$ cat src/rtl/host_bus_interface.sv
// Host CPU bus bridge: synchronizes the asynchronous 8-bit host bus chip select and turns
// each host access into a single 16-bit register write strobe or a byte-selected read.
module host_bus_interface #(
  parameter int unsigned SYNC_STAGES = 2
) (
  input  logic        clk,
  input  logic        reset_n_i,
  input  logic        bus_cs_n_i,
  input  logic        bus_rd_nwr_i,
  input  logic [3:0]  bus_reg_num_i,
  input  logic        bus_bytesel_i,
  input  logic [7:0]  bus_data_i,
  output logic [7:0]  bus_data_o,
  output logic        bus_data_oe_o,
  output logic        reg_write_strobe_o,
  output logic [3:0]  reg_num_o,
  output logic [15:0] reg_data_o,
  input  logic [15:0] reg_data_i
);

  if (SYNC_STAGES < 2 || SYNC_STAGES > 3) begin : gen_bad_stages
    $error("SYNC_STAGES must be 2 or 3");
  end

  typedef enum logic [0:0] {StIdle, StAccess} state_e;

  state_e                 state_q;
  logic [SYNC_STAGES-1:0] cs_sync_q;
  logic                   cs_hist_q;
  logic                   cs_synced;
  logic                   cs_fall;

  logic                   pending_q;
  logic                   cap_rd_q;
  logic [3:0]             cap_num_q;
  logic                   cap_sel_q;
  logic [7:0]             cap_data_q;
  logic [7:0]             high_byte_q;

  logic [7:0]             bus_data_q;
  logic                   bus_data_oe_q;
  logic                   reg_write_strobe_q;
  logic [3:0]             reg_num_q;
  logic [15:0]            reg_data_q;

  // All stages reset to the asserted level so a CS held low across reset is not an edge.
  always_ff @(posedge clk or negedge reset_n_i) begin
    if (!reset_n_i) begin
      cs_sync_q <= '0;
      cs_hist_q <= 1'b0;
    end else begin
      cs_sync_q <= {cs_sync_q[SYNC_STAGES-2:0], bus_cs_n_i};
      cs_hist_q <= cs_synced;
    end
  end

  assign cs_synced = cs_sync_q[SYNC_STAGES-1];
  assign cs_fall   = ~cs_synced & cs_hist_q;

  always_ff @(posedge clk or negedge reset_n_i) begin
    if (!reset_n_i) begin
      state_q            <= StIdle;
      pending_q          <= 1'b0;
      cap_rd_q           <= 1'b0;
      cap_num_q          <= '0;
      cap_sel_q          <= 1'b0;
      cap_data_q         <= '0;
      high_byte_q        <= '0;
      bus_data_q         <= '0;
      bus_data_oe_q      <= 1'b0;
      reg_write_strobe_q <= 1'b0;
      reg_num_q          <= '0;
      reg_data_q         <= '0;
    end else begin
      reg_write_strobe_q <= 1'b0;
      pending_q          <= 1'b0;
      case (state_q)
        StIdle: begin
          bus_data_oe_q <= 1'b0;
          if (cs_fall) begin
            cap_rd_q   <= bus_rd_nwr_i;
            cap_num_q  <= bus_reg_num_i;
            cap_sel_q  <= bus_bytesel_i;
            cap_data_q <= bus_data_i;
            pending_q  <= 1'b1;
            state_q    <= StAccess;
          end
        end
        StAccess: begin
          if (cs_synced) begin
            // CS already gone again (runt pulse or end of access): no action, drop OE.
            bus_data_oe_q <= 1'b0;
            state_q       <= StIdle;
          end else begin
            if (pending_q) begin
              if (cap_rd_q) begin
                reg_num_q     <= cap_num_q;
                bus_data_oe_q <= 1'b1;
              end else if (cap_sel_q) begin
                reg_write_strobe_q <= 1'b1;
                reg_num_q          <= cap_num_q;
                reg_data_q         <= {high_byte_q, cap_data_q};
              end else begin
                high_byte_q <= cap_data_q;
              end
            end
            if (cap_rd_q) begin
              bus_data_q <= cap_sel_q ? reg_data_i[7:0] : reg_data_i[15:8];
            end
          end
        end
        default: state_q <= StIdle;
      endcase
    end
  end

  assign bus_data_o         = bus_data_q;
  assign bus_data_oe_o      = bus_data_oe_q;
  assign reg_write_strobe_o = reg_write_strobe_q;
  assign reg_num_o          = reg_num_q;
  assign reg_data_o         = reg_data_q;

endmodule

$ cat config.mk
export PLATFORM = ihp-sg13g2
export DESIGN_NAME = host_bus_interface
export DESIGN_NICKNAME = d
export VERILOG_FILES = /design/src/rtl/host_bus_interface.sv
export SDC_FILE = /design/constraint.sdc
export NUM_CORES = 1
export LEC_CHECK = 0
export BUFFER_PORTS_ARGS = -buffer_cell sg13g2_buf_1
export CORE_UTILIZATION = 52
export DETAILED_ROUTE_END_ITERATION = 7
export PLACE_DENSITY = 0.84
export SETUP_SLACK_MARGIN = 0.02
export SYNTH_ARGS = -nofsm -noshare
export SYNTH_HDL_FRONTEND = slang
export SYNTH_SLANG_ARGS = --single-unit
$ cat constraint.sdc
create_clock -name clk -period 1.7 [get_ports clk]
set_clock_uncertainty 0.2 [all_clocks]
set_input_delay 0.34 -clock clk [delete_from_list [all_inputs] [get_ports clk]]
set_output_delay 0.34 -clock clk [all_outputs]
set_load 0.01 [all_outputs]
Word-level counts from Yosys, hierarchy flattened
Cells that the tools add are included.
{ "totals": {"ff_bits": 57, "inputBits": 33, "output_inout_bits": 30} }
{ "classes": {"n_eq_ne": 2, "n_mux": 16, "bitwise": 5, "reduce_logical": 7} }
{ "ops": {"columns": ["cell", "count"], "rows": [
  ["two-way mux 1 bit", 11],
  ["AND reduction 5 bit", 2],
  ["two-way mux 4 bit", 2],
  ["two-way mux 8 bit", 1],
  ["inequality test 3 x 1 -> 1 bit, second input constant", 2],
  ["NOT 1 bit", 4],
  ["one-hot mux 1 bit (2 select lines)", 2],
  ["AND reduction 2 bit", 2],
  ["AND reduction 4 bit", 1],
  ["AND reduction 3 bit", 1],
  ["nonzero test 2 bit", 1],
  ["AND 1 bit", 1]
]} }

Longest topological paths before layout
Gate-level depths: netlist (run 1).
{ "logic_depth": {"word_depth": 5, "ltp_mapped": 5, "depth_no_buf": 3} }

Least setup slack after synthesis (run 1)
No wires, ideal clock.
{ "synth_timing": {"path_kind": "reg-to-reg", "from": "register cap_sel_q", "to": "register high_byte_q[0]", "setup_ns": 0.122, "arrival_ns": 0.885, "required_ns": 1.378, "path_slack_ns": 0.493, "path_stages_with_launch": 4, "path_buffers": 1, "synth_period_minus_slack_ns": 1.207, "path_cell_list": "dfrbpq_1 > buf_16 > nor4_2 > mux2_1"} }
{ "synth_via": {"elab_chain_cells": 2} }
{ "synth_lines": {"columns": ["item", "line", "rtl"], "rows": [
  ["from (decl)", "36", "logic cap_sel_q;"],
  ["from (signal assigned)", "83", "cap_sel_q <= bus_bytesel_i;"],
  ["NOT 1 bit (no line)", null, null],
  ["AND reduction 5 bit (no line)", null, null],
  ["to (signal assigned)", "104", "high_byte_q <= cap_data_q;"],
  ["to (decl)", "38", "logic [7:0] high_byte_q;"]
]} }
Every way passes these cells.
A chain may end at the register's enable or synchronous reset.

Worst setup path after layout (run 1)
{ "layout_timing": {"from": "register state_q", "to": "register reg_data_q[12] (netlist: reg_data_o[12])"} }
{ "layout_via": {"elab_chain_cells": 1} }
{ "layout_lines": {"columns": ["item", "line", "rtl"], "rows": [
  ["from (decl)", "27", "state_e state_q;"],
  ["from (signal assigned)", "62", "state_q <= StIdle;"],
  ["from (signal assigned)", "86", "state_q <= StAccess;"],
  ["from (signal assigned)", "93", "state_q <= StIdle;"],
  ["AND reduction 5 bit (no line)", null, null],
  ["to (signal assigned)", "102", "reg_data_q <= {high_byte_q, cap_data_q};"],
  ["to (decl)", "44", "logic [15:0] reg_data_q;"]
]} }
Every way passes these cells.

==> flow_metrics.py, run 1 <==
metrics = {
    "worst_setup_path": {
        "critPathMaxFanout": 8,
        "cp-end-kind": "flop",
        "cp-start-kind": "flop",
        "worstSetupPathType": "reg2reg",
        "crit_required_ps": 1700,
        "r2r-start": "state_q$_DFF_PN0_",
        "crit_path_start": "state_q$_DFF_PN0_",
        "cp.arrival_ps": 1390,
    },
    "status": {
        "violations": "max-fanout violations",
        "status": "complete, but fails checks",
    },
    "timing": {
        "setup_viol": 0,
        "hold_viol": 0,
        "post-route-period-util": 0.814,
        "slew-limit-headroom": 0.848,
        "drv_fanout": 1,
        "holdWs_ps": 9.02,
        "slew_violations": 0,
        "grt_setup_unrepaired": "no",
        "final.min_clock_period_ps": 1380,
        "fmax_mhz": 722,
        "worstMarginPinSlew_ps": 380,
        "tns_ps": 0,
    },
    "power_and_ir_drop": {
        "swShare": 0.166,
        "p_switching_uw": 625,
        "ir_worst_vdd_v": 0.00444,
        "p_clk_frac": 0.288,
        "p_per_area_mw_per_mm2": 722,
        "intPower_uw": 3150,
        "sequentialPowerShare": 0.605,
        "power_frac_comb": 0.107,
        "leakage_uw": 0.195,
    },
    "detailed_routing": {
        "wl_metal2_um": 3440,
        "drtAntennaViolNets": 0,
        "dr_wl_metal3_um": 2910,
        "wl_um": 6370,
        "drc": 0,
        "via_count": 1281,
        "drtIter0Drc": 49,
        "firstDrtPassIters": 4,
        "wire_per_inst_um": 25.9,
        "via_per_inst": 5.21,
        "wl_metal4_um": 10,
    },
    "global_routing": {
        "grt_max_degree": 17,
        "grt_pass1_vias": 1478,
        "antenna_found_initial": 0,
        "track_usage": 0.0620,
        "grt_overflow_total": 0,
        "grt_pass1_wl_um": 10000,
    },
    "place": {
        "placed_cells": 211,
        "dp.final_hpwl_um": 4840,
        "port_buffers": 62,
        "gp_congestion": 0.592,
    },
    "clocking": {
        "cts_setup_buffers": 0,
        "root_buffer": "buf_4",
        "cts-buffers-inserted": 17,
        "tritoncts": "built",
        "cts_buffer_depth": 2,
        "clkTransAtPathRegs_ps": 30,
        "htree_levels": 4,
        "numClockSinks": 57,
        "cts-resized-gates": 0,
        "clock_latency_ps": 320,
    },
    "yosys": {
        "synth_cell_types": 16,
        "syn_area_mm2": 0.00409,
        "ys_ff_latch": 57,
        "synthCells": 135,
        "syn_nets": 168,
        "yosys_warnings": 1,
        "ys_seq_area_frac": 0.682,
        "syn_avg_cell_area_um2": 30.3,
    },
    "worst_hold_path": {
        "worstHoldStart": "bus_reg_num_i[3]",
        "hold_class": "in2reg",
    },
    "floorplan": {
        "taps": 0,
        "rows": 23,
        "die_h_um": 124,
        "io_pins": 63,
        "initial_core_util": 0.533,
        "die_area_mm2": 0.0153,
        "core-area_mm2": 0.00768,
        "die_w_um": 124,
    },
    "final_layout": {
        "nNetsFinal": 274,
        "syn2layout_area_growth_pct": 27.5,
        "instances_no_fill": 246,
        "antennaDiodeCount": 0,
        "drive_above_1_share": 0.138,
    },
    "flow_run": {
        "cap_violations": 0,
    },
}
kinds of logic (layout without fill, tap and decap cells):
logic type / count (synthesis) / count (layout) / synth area share
DFF: 57 / 57 / 0.682
buffers and inverters: 9 / 120 / 0.0270
AOI/OAI and AO/OA: 2 / 2 / 0.00443
and+or+nand+nor: 9 / 9 / 0.0253
muxes: 58 / 58 / 0.261
area by class of cell:
class	count	area, um^2
Clock buffer	17	392
Clock inverter	7	38.1
Fill cell	336	2460
Inverter	5	27.2
Multi-Input combinational cell	69	1190
Sequential cell	57	2790
Timing Repair Buffer	91	780
Yosys cell counts:
library cell / number / share of area
nor2b_1: 1 / 0.0022
nor3_2: 1 / 0.0040
nor2_1: 2 / 0.0035
mux2_2: 9 / 0.044
nor4_2: 1 / 0.0053
buf_2: 1 / 0.0022
buf_4: 2 / 0.0071
buf_16: 1 / 0.011
nor3_1: 1 / 0.0022
inv_1: 5 / 0.0066
nand2_1: 1 / 0.0018
mux2_1: 49 / 0.22
a21oi_1: 2 / 0.0044
dfrbpq_1: 57 / 0.68
nand2b_2: 1 / 0.0035
nand4_1: 1 / 0.0027
critical path, stage by stage, from the launching register on:
cell and delay, ps:
dfrbpq_1 220, nor2b_1 150, nand4_1 350, buf_4 200, mux2_1 140
through the flow:
step                total power, uW  setup slack (ps)  utilization  cell area, um^2
finish                         3770               315        0.680             5220
global placement               2690               368        0.600             4610
detailed placement             2700               319        0.600             4610
CTS                            3800               289        0.671             5150
global route                   3930               210        0.680             5220
floorplan                      2530               493            -             4090
placed cells by master (no fill, tap or decap):
master,instances
buf_1,75
buf_2,3
mux2_1,49
nor3_2,1
inv_1,12
nand4_1,1
nor2b_1,1
nand2b_2,1
buf_8,16
dlygate4sd3_1,11
nand2_1,1
mux2_2,9
a21oi_1,2
nor2_1,2
nor3_1,1
buf_4,3
nor4_2,1
dfrbpq_1,57
sequential cells by signal (all words and copies together), names as in the netlist:
name	count
reg_data_o	16
bus_data_o	8
cap_data_q	8
high_byte_q	8
cap_num_q	4
reg_num_o	4
cs_sync_q	2
bus_data_oe_o	1
cap_rd_q	1
cap_sel_q	1
cs_hist_q	1
pending_q	1
reg_write_strobe_o	1
state_q	1
layer usage:
metal / global-route usage / up-vias / share of wire
Metal5: 0 / - / 0
Metal4: 0 / 0 / 0.0016
Metal3: 0.104 / 4 / 0.46
Metal2: 0.150 / 534 / 0.54
Metal1: - / 743 / -
power by group through the flow:
stage | clock network (uW) | registers, uW | logic (uW)
finish | 1090 | 2280 | 402
global placement | 0 | 2300 | 386
floorplan | 0 | 2310 | 215
global route | 1170 | 2310 | 444
detailed placement | 0 | 2300 | 392
CTS | 1110 | 2290 | 404
final timing paths:
check	end	slack [ps]	depth (start not counted)
hold / removal	cap_num_q[3]$_DFFE_PN0P_	9	2
min in group asynchronous	cap_data_q[4]$_DFFE_PN0P_	50	1
setup reg to reg	reg_data_o[12]$_DFFE_PN0P_	320	4
max in group asynchronous	high_byte_q[1]$_DFFE_PN0P_	840	3
hold reg to reg	cs_hist_q$_DFF_PN0_	50	0
setup / recovery	reg_data_o[12]$_DFFE_PN0P_	320	4
timing repair:
item / CTS / global route
endpoints found under the setup margin: 0 / 0
hold endpoints to repair: 7 / 4
hold buffers: 7 / 4
Power figures use the tool's default switching activity.
==> run 2: changes to the inputs <==
--- a/config.mk
+++ b/config.mk
@@ -6,9 +6,9 @@
 export NUM_CORES = 1
 export LEC_CHECK = 0
 export BUFFER_PORTS_ARGS = -buffer_cell sg13g2_buf_1
-export CORE_UTILIZATION = 52
+export CORE_UTILIZATION = 47
 export DETAILED_ROUTE_END_ITERATION = 7
-export PLACE_DENSITY = 0.84
+export PLACE_DENSITY = 0.8
 export SETUP_SLACK_MARGIN = 0.02
 export SYNTH_ARGS = -nofsm -noshare
 export SYNTH_HDL_FRONTEND = slang
==> constraint.sdc (replaced) <==
create_clock -name clk -period 1.2 [get_ports clk]
set_clock_uncertainty 0.2 [all_clocks]
set_input_delay 0.24 -clock clk [delete_from_list [all_inputs] [get_ports clk]]
set_output_delay 0.24 -clock clk [all_outputs]
set_load 0.01 [all_outputs]
==> flow_metrics.py, run 2 (synthesis gave the netlist of run 1 again) <==
metrics = {
    "final_layout": {
        "antennaDiodeCount": 0,
        "syn2layout_area_growth_pct": 37.5,
        "nNetsFinal": 299,
        "finalCoreUtilization": 0.670,
        "final_common_cell": "buf_1",
        "largest_reg_flops": 16,
        "drive_above_1_share": 0.155,
        "final_area_mm2": 0.00563,
        "final_cell_mix": "buf_1 (75), dfrbpq_1 (56), mux2_1 (49), dlygate4sd3_1 (29), buf_8 (19)",
    },
    "clocking": {
        "clkTransAtPathRegs_ps": 30,
        "numClockSinks": 57,
        "cts-buffers-inserted": 17,
        "clock_latency_ps": 330,
        "root_buffer": "buf_4",
        "htree_levels": 4,
        "tritoncts": "built",
        "cts_buffer_depth": 2,
    },
    "floorplan": {
        "die_area_mm2": 0.0165,
        "die_h_um": 128,
        "initial_core_util": 0.487,
        "rows": 24,
        "die_w_um": 128,
        "taps": 0,
        "core-area_mm2": 0.00840,
        "io_pins": 63,
    },
    "detailed_routing": {
        "wl_um": 6860,
        "firstDrtPassIters": 4,
        "via_per_inst": 5.27,
        "via_count": 1429,
        "drtIter0Drc": 40,
        "drc": 0,
        "wire_per_inst_um": 25.3,
        "drtAntennaViolNets": 0,
    },
    "timing": {
        "slew-limit-headroom": 0.917,
        "grt_setup_unrepaired": "no",
        "holdWs_ps": 14.5,
        "final.min_clock_period_ps": 1110,
        "hold_viol": 0,
        "worstMarginPinSlew_ps": 207,
        "setup_viol": 0,
        "tns_ps": 0,
        "fmax_mhz": 899,
        "drv_fanout": 1,
        "post-route-period-util": 0.927,
        "slew_violations": 0,
    },
    "global_routing": {
        "grt_overflow_total": 0,
        "antenna_found_initial": 0,
        "track_usage": 0.0623,
        "grt_max_degree": 17,
        "grt_pass1_vias": 1550,
        "grt_pass1_wl_um": 10600,
    },
    "worst_hold_path": {
        "hold_class": "in2reg",
        "hold_depth": 3,
    },
    "status": {
        "violations": "max-fanout violations",
        "status": "complete, but fails checks",
    },
    "power_and_ir_drop": {
        "ir_worst_vdd_v": 0.0126,
        "leakage_uw": 0.224,
        "p_per_area_mw_per_mm2": 962,
        "p_total_uw": 5410,
    },
    "place": {
        "dp.final_hpwl_um": 4910,
        "dpl_cell_area_mm2": 0.00470,
        "gp_congestion": 0.568,
        "port_buffers": 62,
    },
    "worst_setup_path": {
        "reg2regPathDepth": 5,
        "worstSetupPathType": "reg2reg",
        "cp.arrival_ps": 1120,
        "crit_required_ps": 1210,
        "cp-end-kind": "flop",
        "cp-start-kind": "flop",
        "critPathMaxFanout": 8,
    },
    "flow_run": {
        "cap_violations": 0,
    },
}
## run 2: cell count changes in the layout (fill, tap and decap cells not counted)
cell | previous run | this run
dfrbpq_2 | 0 | 1
buf_2 | 3 | 6
buf_4 | 3 | 4
dfrbpq_1 | 57 | 56
dlygate4sd3_1 | 11 | 29
buf_8 | 16 | 19
## run 2: final timing paths
kind / from / end / slack [ps]
min reg2reg: cs_sync_q[1]$_DFF_PN0_ / cs_hist_q$_DFF_PN0_ / 50
min: reg_data_i[8] / bus_data_o[0]$_DFFE_PN0P_ / 10
max: cs_sync_q[1]$_DFF_PN0_ / reg_data_o[13]$_DFFE_PN0P_ / 90
max reg2reg: cs_sync_q[1]$_DFF_PN0_ / reg_data_o[13]$_DFFE_PN0P_ / 90
max in group asynchronous: reset_n_i / cap_data_q[7]$_DFFE_PN0P_ / 160
min in group asynchronous: reset_n_i / cap_data_q[4]$_DFFE_PN0P_ / 370
## run 2: critical path, stage by stage, from the launching register on
cell and delay (ps):
dfrbpq_1 200, nor2b_1 90, nand4_1 140, buf_4 120, buf_4 100, mux2_1 140
## run 2: per-stage QoR
step | worst slack, ps | std cells
floorplan | 18.1 | 135
CTS | 64.6 | 268
finish | 87.7 | 271
global placement | 44.5 | 217
global route | 17.3 | 271
detailed placement | 16.7 | 217
## run 2: power breakdown
| group | switching [uW] | internal [uW] |
|---|---|---|
| sequential | 137 | 3090 |
| clock | 541 | 1020 |
| combinational | 236 | 388 |
## run 2: area by class of cell
cell class                 count  area [um^2]
clock inverter                 7         38.1
inverter                       5         27.2
sequential                    57         2790
multi-input combinational     69         1190
fill                         369         2780
timing repair buffer         116         1190
clock buffer                  17          392
## run 2: per-layer routing
metal	wire, um	track usage	part of all wire	vias to the layer above
Metal1	-	-	-	795
Metal2	3790	0.154	0.55	623
Metal5	0	0	0	-
Metal4	43	0	0.0063	0
Metal3	3030	0.101	0.44	11
## run 2: repair_timing
item / in CTS / in global routing
gates resized for setup: 0 / 2
pin swaps: 1 / 0
setup buffers: 1 / 0
endpoints found under the setup margin: 13 / 2
hold buffers: 26 / 3
endpoints found under the hold margin: 23 / 7
